===== src/rtl/fifo_pkg.sv =====
// rtl/fifo_pkg.sv - shared types for the byte FIFO and its stream reader
package fifo_pkg;

  typedef logic [7:0] byte_t;

  localparam int FIFO_DEPTH = 16;

  typedef enum logic {
    ACTIVE = 1'b0,
    QUIET  = 1'b1
  } rd_state_e;

endpackage


===== src/rtl/fifo_stream_reader_skid_buffer2.sv =====
// rtl/fifo_stream_reader_skid_buffer2.sv - 2-entry register FIFO that absorbs the FIFO read latency
module skid_buffer2
  import fifo_pkg::*;
(
  input  logic       clock,
  input  logic       reset_n,
  input  logic       push,
  input  logic [7:0] push_data,
  input  logic       pop,
  output logic [1:0] occ,
  output logic [7:0] head
);

  byte_t e0;
  byte_t e1;

  assign head = e0;

  // A push into a full buffer or a pop from an empty one is ignored; the
  // reader's credit logic never requests either.
  always_ff @(posedge clock or negedge reset_n) begin
    if (!reset_n) begin
      e0  <= '0;
      e1  <= '0;
      occ <= '0;
    end else begin
      case ({push, pop})
        2'b10: begin
          if (occ == 2'd0) begin
            e0  <= push_data;
            occ <= 2'd1;
          end else if (occ == 2'd1) begin
            e1  <= push_data;
            occ <= 2'd2;
          end
        end
        2'b01: begin
          if (occ != 2'd0) begin
            e0  <= e1;
            occ <= occ - 2'd1;
          end
        end
        2'b11: begin
          if (occ == 2'd0) begin
            e0  <= push_data;
            occ <= 2'd1;
          end else if (occ == 2'd1) begin
            e0 <= push_data;
          end else begin
            e0 <= e1;
            e1 <= push_data;
          end
        end
        default: ;
      endcase
    end
  end

endmodule


===== src/rtl/fifo_stream_reader.sv =====
// rtl/fifo_stream_reader.sv - paced FIFO pop engine feeding a valid/ready byte stream
module fifo_stream_reader
  import fifo_pkg::*;
#(
  parameter int BURST_LEN    = 16,
  parameter int QUIET_CYCLES = 2
) (
  input  logic        clock,
  input  logic        reset_n,
  input  logic        fifo_empty,
  input  logic [7:0]  fifo_data,
  output logic        fifo_read_en,
  output logic        m_valid,
  output logic [7:0]  m_data,
  input  logic        m_ready,
  output logic [15:0] byte_count,
  output logic [7:0]  checksum
);

  localparam logic [7:0] BURST_LAST = 8'(BURST_LEN - 1);
  localparam logic [7:0] QUIET_LOAD = 8'(QUIET_CYCLES);

  rd_state_e  state, state_next;
  logic [7:0] burst_cnt, burst_next;
  logic [7:0] quiet_cnt, quiet_next;
  logic       inflight;
  logic [1:0] occ;
  logic       xfer;
  logic [2:0] used;
  logic [2:0] avail;

  skid_buffer2 u_skid (
    .clock     (clock),
    .reset_n   (reset_n),
    .push      (inflight),
    .push_data (fifo_data),
    .pop       (xfer),
    .occ       (occ),
    .head      (m_data)
  );

  assign m_valid = (occ != 2'd0);
  assign xfer    = m_valid & m_ready;

  // The slot freed by this cycle's transfer counts as credit so a steady
  // m_ready sustains one pop per cycle without overrunning the skid.
  assign used  = {1'b0, occ} + {2'b0, inflight};
  assign avail = 3'd2 + {2'b0, xfer};
  assign fifo_read_en = reset_n & (state == ACTIVE) & ~fifo_empty & (used < avail);

  always_ff @(posedge clock or negedge reset_n) begin
    if (!reset_n) begin
      state     <= ACTIVE;
      burst_cnt <= '0;
      quiet_cnt <= '0;
      inflight  <= 1'b0;
    end else begin
      state     <= state_next;
      burst_cnt <= burst_next;
      quiet_cnt <= quiet_next;
      inflight  <= fifo_read_en;
    end
  end

  always_comb begin
    state_next = state;
    burst_next = burst_cnt;
    quiet_next = quiet_cnt;
    case (state)
      ACTIVE: begin
        if (fifo_read_en) begin
          if (burst_cnt == BURST_LAST) begin
            burst_next = '0;
            if (QUIET_CYCLES > 0) begin
              state_next = QUIET;
              quiet_next = QUIET_LOAD;
            end
          end else begin
            burst_next = burst_cnt + 8'd1;
          end
        end
      end
      QUIET: begin
        if (quiet_cnt <= 8'd1) begin
          state_next = ACTIVE;
          quiet_next = '0;
        end else begin
          quiet_next = quiet_cnt - 8'd1;
        end
      end
      default: state_next = ACTIVE;
    endcase
  end

  always_ff @(posedge clock or negedge reset_n) begin
    if (!reset_n) begin
      byte_count <= '0;
      checksum   <= '0;
    end else if (xfer) begin
      byte_count <= byte_count + 16'd1;
      checksum   <= checksum ^ m_data;
    end
  end

endmodule


===== config.mk =====
export PLATFORM = ihp-sg13g2
export DESIGN_NAME = fifo_stream_reader
export DESIGN_NICKNAME = d
export VERILOG_FILES = /design/src/rtl/fifo_pkg.sv /design/src/rtl/fifo_stream_reader_skid_buffer2.sv /design/src/rtl/fifo_stream_reader.sv
export SDC_FILE = /design/constraint.sdc
export NUM_CORES = 1
export LEC_CHECK = 0
export BUFFER_PORTS_ARGS = -buffer_cell sg13g2_buf_1
export CAP_MARGIN = 20
export CORE_UTILIZATION = 30
export CTS_BUF_LIST = sg13g2_buf_16
export CTS_CLUSTER_SIZE = 7
export DETAILED_ROUTE_END_ITERATION = 8
export SLEW_MARGIN = 25
export SYNTH_ARGS = -nofsm -noshare
export SYNTH_HDL_FRONTEND = slang
export SYNTH_SLANG_ARGS = --single-unit

===== constraint.sdc =====
create_clock -name clock -period 1.3 [get_ports clock]
set_clock_uncertainty 0.05 [all_clocks]
set_input_delay 0.26 -clock clock [delete_from_list [all_inputs] [get_ports clock]]
set_output_delay 0.26 -clock clock [all_outputs]
set_load 0.005 [all_outputs]

==> results of run 1 <==
## cell usage after synthesis, types with 2 or more instances
cell type | instances | area (sq um)
a21oi_1 | 6 | 54.4
a22oi_1 | 6 | 65.1
and2_1 | 10 | 90.7
and3_1 | 2 | 25.4
buf_1 | 3 | 21.8
dfrbpq_1 | 60 | 2940
inv_1 | 13 | 70.8
mux2_1 | 16 | 290
nand2_1 | 22 | 160
nand2b_1 | 2 | 18.1
nand3_1 | 8 | 72.6
nand4_1 | 13 | 142
nor2_1 | 8 | 58.1
nor2_2 | 2 | 21.8
nor2b_1 | 4 | 36.3
nor3_1 | 5 | 45.4
nor3_2 | 3 | 49.0
o21ai_1 | 19 | 172
or2_1 | 2 | 18.1
xnor2_1 | 27 | 392
xor2_1 | 4 | 58.1
## flip-flops by register name, summed over array words and instances, names as in the netlist
signal,flops
state,1
quiet_cnt,8
burst_cnt,8
inflight,1
u_skid.occ,2
u_skid.e1,8
u_skid.head,8
byte_count,16
checksum,8
## layout by cell type (no fill, tap or decap), types with 3 or more instances in the layout
cell	synthesis	final
a21oi_1	6	6
a22oi_1	6	6
and2_1	10	10
buf_1	3	70
buf_16	0	17
buf_2	1	3
dfrbpq_1	60	59
inv_1	13	17
mux2_1	16	16
nand2_1	22	22
nand3_1	8	8
nand4_1	13	13
nor2_1	8	8
nor2b_1	4	4
nor3_1	5	5
nor3_2	3	3
o21ai_1	19	19
xnor2_1	27	27
xor2_1	4	4
## routing by layer
layer / up-vias / routed length, um
Metal5: - / 0
Metal4: 0 / 47
Metal3: 10 / 3730
Metal2: 867 / 4500
Metal1: 1069 / -
## cell type report
class                           instances  share of cell area
Clock inverter                          4             0.00350
Clock buffer                           17               0.124
Timing Repair Buffer                   75              0.0907
Sequential cell                        60               0.473
Inverter                               13              0.0114
Multi-Input combinational cell        165               0.298
## worst register-to-register path, stage delays in order, from the launching register on
cell and delay [ns]:
dfrbpq_2 0.20, nor2b_1 0.08, o21ai_1 0.09, buf_4 0.12, buf_1 0.15, and4_1 0.19
buf_1 0.14, nand3b_1 0.10
## power groups by stage
stage / Combinational, mW / Clock (mW) / Sequential (mW)
after floorplan: 0.832 / 0 / 3.78
after global placement: 1.28 / 0 / 3.84
after detailed placement: 1.32 / 0 / 3.86
after CTS: 1.34 / 2.60 / 3.85
after global routing: 1.50 / 2.68 / 3.91
final: 1.31 / 2.56 / 3.84
## cell families (layout without fill, tap and decap cells)
family / after synthesis / count (layout) / synth area share
muxes: 16 / 16 / 0.0591
DFF: 60 / 60 / 0.599
xor gates and xnor gates: 31 / 31 / 0.0917
AOI/OAI and AO/OA: 32 / 32 / 0.0624
and+or+nand+nor: 86 / 86 / 0.164
buffers and inverters: 18 / 109 / 0.0237
## repair_timing
action / 4_1_cts / 5_1_grt
pin swaps: 0 / 1
cloned: 0 / 0
gates resized for setup: 1 / 0
setup buffers: 1 / 1
setup endpoints to repair: 1 / 2
## through the flow
step | cells | util
finish | 334 | 0.392
global route | 334 | 0.392
CTS | 333 | 0.392
detailed placement | 311 | 0.341
global placement | 311 | 0.341
floorplan | 243 | -
## worst min-delay path by stage
stage	start	endpoint	slack, ns	depth (start not counted)
6_report	fifo_data[7]	u_skid.head[7]	0.18	3
5_1_grt	fifo_data[1]	u_skid.head[1]	0.17	3
2_1_floorplan	quiet_cnt[7]	quiet_cnt[7]	0.20	2
3_3_place_gp	checksum[6]	checksum[6]	0.22	1
3_5_place_dp	checksum[5]	checksum[5]	0.22	1
4_1_cts	fifo_data[7]	u_skid.head[7]	0.17	3
==> impl_metrics.toml, run 1 <==
[timing]
setup_ws_ns = 0.0740
fin_setup_tns_ns = 0
period_share = 0.943
relSlewSlack = 0.859
drv_fanout = 1
finalMaxSlewViolations = 0
hold_viol = 0
rsz0062_at_grt = "no"
finalSetupViolations = 0
min_period_ns = 1.23
fmax_mhz = 816
holdWs_ns = 0.185
tightest_slew_ns = 0.352

[worst_setup_path]
critPathMaxStageDelay_ns = 0.20
r2r_setup_slack_ns = 0.08
cp_num_buf_inv = 3
worstPathArrival_ns = 0.92
r2r-end = "quiet_cnt[1]"
startpoint_type = "flip-flop"
crit_end = "fifo_read_en"
worstSetupPathType = "reg2out"
worst-path-stages = 6
rr_startpoint = "inflight"
cp_cell_sequence = "nor2b_1, o21ai_1, buf_4, nand3_1, inv_1, buf_1"
cp-startpoint = "inflight"
cp_top_family = "buffers and inverters"
cp_slowest_cell = "dfrbpq_2"
cp.required_ns = 0.99
critPathMaxFanout = 6
reg2regPathDepth = 7
endpoint_kind = "output pin"

[power_and_ir_drop]
p_leak_nw = 647
seq_power_share = 0.498
netSwitchingPower_mw = 1.68
total_power_mw = 7.70
swShare = 0.218
p_clk_frac = 0.332
powerDensity_nw_per_um2 = 1240
p_int_mw = 6.03
comb_power_share = 0.170
peakVddDrop_mv = 6.62

[die]
die_area_sq_um = 26500
die_w_um = 163
taps = 0
rows = 33
die_h_um = 163
fp.coreArea_sq_um = 15900
num_io_pins = 46
start_util = 0.309

[global_routing]
grt_max_degree = 17
metal2_usage = 0.117
use_metal3 = 0.0744
overflow = 0
grt_antenna_before_repair = 0
grt_pass1_vias = 2119
grt_pass1_wl_um = 13600
metal4_usage = 0
track_usage = 0.0467
top_usage_layer = "Metal2"

[yosys]
synth_cells = 243
avgSynthCellArea_sq_um = 20.2
yosys_warnings = 1
syn-num-nets = 255
syn-cell-area_sq_um = 4910
ys_dominant_reg_cell = "dfrbpq_1"
ys_seq_area_frac = 0.599
synth.ff_latch_count = 60
yosysUniqueCellTypes = 29

[layout]
drive_above_1_share = 0.0898
multiInputGateArea_sq_um = 1850
antennaDiodeCount = 0
layout.nets = 344
fin_area_sq_um = 6220
seqCellArea_sq_um = 2940
n_fill_cell = 966
syn2layout_area_growth_pct = 26.8

[status]
status = "finished, violations left"
violations = "fanout limit"

[route]
wirelength_um = 8280
drtIter0Drc = 97
firstDrtPassIters = 4
avgRoutedWirePerCell_um = 24.8
via_count = 1946
viasPerCell = 5.83
detail-route-antenna-nets = 0
drc = 0

[clock_network]
cts-hold-fix-buffers = 0
clock-root-buffer = "buf_16"
clockBufferDepth = 2
cts_buffers = 17
cts.clk_slew.worst_paths_ns = 0.02
h-tree-depth = 4
clkLatencyLatePin_ns = 0.21
tritoncts = "built"
numClockSinks = 60

[place]
place_area_sq_um = 5410
io_buffers = 45
routabilityCongestion = 0.453
pre_cts_ws_ns = 0.0118
dp.final_hpwl_um = 6330

[worst_hold_path]
hold_path_class = "in2reg"

[flow_run]
maxCapViolCount = 0
Note: power is estimated with default switching activity, not from simulation.
==> run 2, diff against run 1 <==
GPL_TIMING_DRIVEN = 0   (was unset)
==> run 2 against run 1 <==
Net effect:
- the flow still finishes with violations (fanout limit)
- worst hold slack is essentially flat
- core utilization is 0.64 points higher
- sequential share of layout area decreased by 0.70 points
- fmax increased by 0.81%
- power up 1.2%
- non-clock buffer count up 7
- via count up 4.2%
- clock-buffer cell count is the same
- critical path depth increased by 1
- cell count up 2.1%
- combinational power grew 6%
- critical path type is now in2out
- critical endpoint unchanged
- largest cell class unchanged
==> impl_metrics.toml, run 2 (synthesis gave the netlist of run 1 again) <==
[worst_setup_path]
startpoint_type = "primary input"
worstSetupPathType = "in2out"
worstPathArrival_ns = 0.91
endpoint_kind = "output pin"
cp_cell_sequence = "buf_4, buf_8, nand2b_1, nor2_2, nand3_1, inv_1, buf_2"
r2r_setup_slack_ns = 0.10
cp.required_ns = 0.99
cp_slowest_cell = "nand2b_1"
critPathMaxStageDelay_ns = 0.11
critPathMaxFanout = 8

[timing]
drv_fanout = 1
finalSetupViolations = 0
relSlewSlack = 0.861
finalMaxSlewViolations = 0
rsz0062_at_grt = "yes"
min_period_ns = 1.22
hold_viol = 0
period_share = 0.936
tightest_slew_ns = 0.348
fmax_mhz = 822

[global_routing]
overflow = 0
grt_max_degree = 17
grt_antenna_before_repair = 0
grt_pass1_wl_um = 14000
track_usage = 0.0481
grt_pass1_vias = 2096

[power_and_ir_drop]
powerDensity_nw_per_um2 = 1230
peakVddDrop_mv = 15.6
total_power_mw = 7.80
p_leak_nw = 640

[clock_network]
h-tree-depth = 4
clockBufferDepth = 2
cts.clk_slew.worst_paths_ns = 0.02
clock-root-buffer = "buf_16"
cts_buffers = 17
numClockSinks = 60
cts-hold-fix-buffers = 0
tritoncts = "built"
clkLatencyLatePin_ns = 0.21

[layout]
n_fill_cell = 965
syn2layout_area_growth_pct = 28.8
drive_above_1_share = 0.120
antennaDiodeCount = 0
layout_commonest_cell = "buf_1"
final_cell_mix = "buf_1, dfrbpq_1, xnor2_1"
layout.nets = 351
largest_reg_flops = 16
final_cells = 341
top_register = "byte_count"

[status]
violations = "fanout limit"
status = "finished, violations left"

[route]
drtIter0Drc = 97
wl_metal2_um = 4790
viasPerCell = 5.94
wirelength_um = 8770
firstDrtPassIters = 4
detail-route-antenna-nets = 0
avgRoutedWirePerCell_um = 25.7
via_count = 2027
drc = 0
metal3_length_um = 3800
wl_metal4_um = 169

[die]
die_area_sq_um = 26500
fp.coreArea_sq_um = 15900
rows = 33
die_h_um = 163
num_io_pins = 46
taps = 0
die_w_um = 163
start_util = 0.309

[worst_hold_path]
hold_path_class = "in2reg"

[place]
io_buffers = 45
dp.final_hpwl_um = 6500
placedCellCount = 307
routabilityCongestion = 0.452

[flow_run]
maxCapViolCount = 0
## run 2: changes by cell type in the layout (fill, tap and decap cells not counted), sizes merged
cell	delta
buf	+7
## run 2: final cells by class
type	count	area, sq um	share of cell area
inverter	13	72.6	0.0115
multi-input combinational	165	1860	0.294
timing repair buffer	77	606	0.0958
buffer	5	49.0	0.00775
clock buffer	17	771	0.122
clock inverter	4	21.8	0.00344
sequential	60	2940	0.466
## run 2: critical path: cells and delay by family
family	cells	cell delay [ns]
buffers and inverters	4	0.33
and+or+nand+nor	3	0.32
## run 2: power by group
| group | switching [mW] | internal [mW] |
|---|---|---|
| clock network | 0.677 | 1.89 |
| registers | 0.367 | 3.48 |
| logic | 0.674 | 0.712 |
## run 2: per-stage QoR
| stage | utilization | setup TNS, ns | setup slack, ns | cell area (sq um) | hold WS (ns) |
|---|---|---|---|---|---|
| floorplan | - | 0 | 0.237 | 4910 | 0.199 |
| global placement | 0.330 | -69.49 | -1.40 | 5240 | 0.216 |
| detailed placement | 0.339 | -10.46 | -0.669 | 5370 | 0.217 |
| CTS | 0.398 | 0 | 0.00621 | 6310 | 0.174 |
| global route | 0.399 | -0.0318 | -0.0123 | 6330 | 0.178 |
| finish | 0.399 | 0 | 0.0838 | 6330 | 0.185 |
## run 2: worst paths after layout
kind	start	end	cells past startpoint
max	reset_n	fifo_read_en	7
min	fifo_data[7]	u_skid.head[7]	3
max reg2reg	burst_cnt[0]	quiet_cnt[1]	6
min reg2reg	byte_count[15]	byte_count[15]	1
max in group asynchronous	reset_n	checksum[4]	3
min in group asynchronous	reset_n	u_skid.head[4]	1
## run 2: per-layer routing
metal	share of wire	track usage
Metal5	0	0
Metal4	0.019	0
Metal3	0.43	0.0727
Metal2	0.55	0.125
## run 2: repair_timing
action,CTS,global route
setup endpoints to repair,25,12
setup buffers,14,4
pin swaps,4,3
resized for setup,17,6
==> run 3, diff against run 2 <==
CORE_UTILIZATION = 56   (was 30)
PLACE_DENSITY = 0.81   (was unset)
SYNTH_HIERARCHICAL = 1   (was unset)
TNS_END_PERCENT = 1   (was unset)
==> run 3 against run 2 <==
Net effect:
- the flow still finishes with violations (fanout limit)
- largest power group unchanged
- critical path depth rose by 2
- power rose by 2.0%
- worst hold slack improved by 0.027 ns
- highest routed layer is now Metal5
==> impl_metrics.toml, run 3 <==
[status]
status = "finished, violations left"
violations = "fanout limit"

[global_routing]
grt_pass1_wl_um = 15200
track_usage = 0.0793
overflow = 0
grt_antenna_before_repair = 0
grt_max_degree = 17
grt_pass1_vias = 2341

[timing]
finalMaxSlewViolations = 0
min_period_ns = 1.26
relSlewSlack = 0.868
fmax_mhz = 797
drv_fanout = 1
period_share = 0.966
hold_viol = 0
tightest_slew_ns = 0.331
finalSetupViolations = 0

[place]
place_area_sq_um = 5680
routabilityCongestion = 0.481
dp.final_hpwl_um = 6640
io_buffers = 45

[route]
avgRoutedWirePerCell_um = 26.1
wirelength_um = 9310
detail-route-antenna-nets = 0
via_count = 2216
viasPerCell = 6.22
drc = 0
firstDrtPassIters = 4
drtIter0Drc = 156

[die]
die_area_sq_um = 17300
die_w_um = 132
start_util = 0.575
fp.coreArea_sq_um = 9070
rows = 25
num_io_pins = 46
die_h_um = 132
taps = 0

[worst_setup_path]
worstPathArrival_ns = 1.28
cp.required_ns = 1.32
crit_top_cell = "buf_8"
critPathMaxStageDelay_ns = 0.19
r2r_setup_slack_ns = 0.04
startpoint_type = "flip-flop"
cp_slowest_cell = "dfrbpq_2"
rr_startpoint = "u_skid/occ[0]"
cp_cell_sequence = "o21ai_1, inv_1, buf_8, buf_8, buf_8, inv_2, a21oi_2, buf_1, a221oi_1"
endpoint_kind = "flip-flop"
critPathMaxFanout = 8
reg2regPathDepth = 9
worstSetupPathType = "reg2reg"
r2r-end = "u_skid/head[2]"

[yosys]
synth_common_cells = "dfrbpq_1, nand2_1, o21ai_1"
yosysMostFrequentCell = "dfrbpq_1"
synth_area_leader_cell = "dfrbpq_1"
syn-num-nets = 277
synthTopCellsByArea = "dfrbpq_1, mux2_1, xnor2_1"
synth.ff_latch_count = 60
yosys_warnings = 4
avgSynthCellArea_sq_um = 19.7
ys_seq_area_frac = 0.563
yosysUniqueCellTypes = 29
ys_dominant_reg_cell = "dfrbpq_1"
synth_cells = 265
yosysTopAreaCellShare = 0.563
syn-cell-area_sq_um = 5220

[clock_network]
clockBufferDepth = 2
tritoncts = "built"
clkLatencyLatePin_ns = 0.22
cts_buffers = 17
h-tree-depth = 4
clock-root-buffer = "buf_16"
cts-hold-fix-buffers = 0
numClockSinks = 60
cts.clk_slew.worst_paths_ns = 0.02

[power_and_ir_drop]
p_clk_frac = 0.322
total_power_mw = 7.95
seq_power_share = 0.469
p_int_mw = 6.16
p_leak_nw = 209
swShare = 0.225
powerDensity_nw_per_um2 = 1200
netSwitchingPower_mw = 1.79
comb_power_share = 0.209
peakVddDrop_mv = 10.9

[layout]
largest_reg_flops = 16
seqCellArea_sq_um = 2940
layout_commonest_cell = "buf_1"
n_fill_cell = 379
final_cell_mix = "buf_1, dfrbpq_1, nand2_1"
drive_above_1_share = 0.126
layout.nets = 366
antennaDiodeCount = 0
syn2layout_area_growth_pct = 27.3
top_register = "byte_count"
fin_area_sq_um = 6640
multiInputGateArea_sq_um = 2080

[worst_hold_path]
hold_end = "u_skid/e1[0]"
hp-start = "fifo_data[0]"
hold_depth = 2
hold_path_class = "in2reg"

[flow_run]
maxCapViolCount = 0
==> run 3: cell types whose count changed after synthesis, sizes merged, moves of 6 or more <==
cell,previous run,this run
a21o,0,6
xor2,4,10
nand4,13,3
nand3b,1,9
a221oi,1,8
and2,10,0
a22oi,6,0
nor3,8,16
xnor2,27,21
==> run 3: cell type report <==
type | count | share of cell area
flip-flops and latches | 60 | 0.444
multi-input cells | 180 | 0.313
clock buffers | 17 | 0.116
repair buffers | 70 | 0.0855
plain buffers | 9 | 0.0251
inverters | 16 | 0.0137
clock inverters | 4 | 0.00328
==> run 3: logic make-up (layout without fill, tap and decap cells) <==
logic type	count (synthesis)	in the layout	share of synthesized area
AND/OR/NAND/NOR	89	89	0.159
AO/OA/AOI/OAI	40	40	0.0831
buffers and inverters	25	116	0.0386
multiplexers	20	20	0.0696
flip-flops	60	60	0.563
XOR/XNOR	31	31	0.0863
==> run 3: power by group through the flow <==
stage | clock network [mW] | logic (mW) | registers [mW]
floorplan | 0 | 0.983 | 3.67
global placement | 0 | 1.37 | 3.74
detailed placement | 0 | 1.47 | 3.75
CTS | 2.58 | 1.51 | 3.75
global route | 2.65 | 1.85 | 3.80
finish | 2.56 | 1.66 | 3.73
==> run 3: stage by stage <==
stage	util	cells	hold WS (ns)	TNS, ns	worst slack [ns]
final	0.732	356	0.212	0	0.0448
after global routing	0.732	356	0.194	-0.0229	-0.0215
after CTS	0.717	350	0.215	-0.00221	-0.00221
after detailed placement	0.626	328	0.221	-8.39	-0.356
after global placement	0.611	310	0.215	-69.56	-1.40
after floorplan	-	265	0.204	0	0.0108
==> run 3: worst max-delay path by stage <==
stage             startpoint             end  slack, ns  cells past startpoint
6_report       u_skid/occ[0]  u_skid/head[2]       0.04                      9
5_1_grt        u_skid/occ[0]  u_skid/head[1]      -0.02                     10
4_1_cts        u_skid/occ[1]  u_skid/head[6]     -0.002                      8
3_5_place_dp         m_ready  u_skid/head[1]      -0.36                     11
3_3_place_gp         reset_n    burst_cnt[3]      -1.40                      5
2_1_floorplan  u_skid/occ[0]    u_skid/e1[0]       0.01                      8
==> run 3: layer usage <==
layer | vias up | routed length, um | track usage
Metal3 | 64 | 3880 | 0.114
Metal1 | 1155 | - | -
Metal2 | 995 | 5090 | 0.217
Metal5 | - | 16 | 0
Metal4 | 2 | 324 | 0
==> run 3: critical path: cells and delay by family, from the launching register on <==
family	cells	cell delay (ns)
buffers and inverters	6	0.51
AOI/OAI and AO/OA	3	0.37
DFF	1	0.19
==> run 3: what timing repair did <==
action | 4_1_cts | 5_1_grt
setup buffers | 1 | 6
resized for setup | 8 | 12
endpoints found under the setup margin | 25 | 26
gates cloned | 0 | 0
pin swaps | 3 | 5
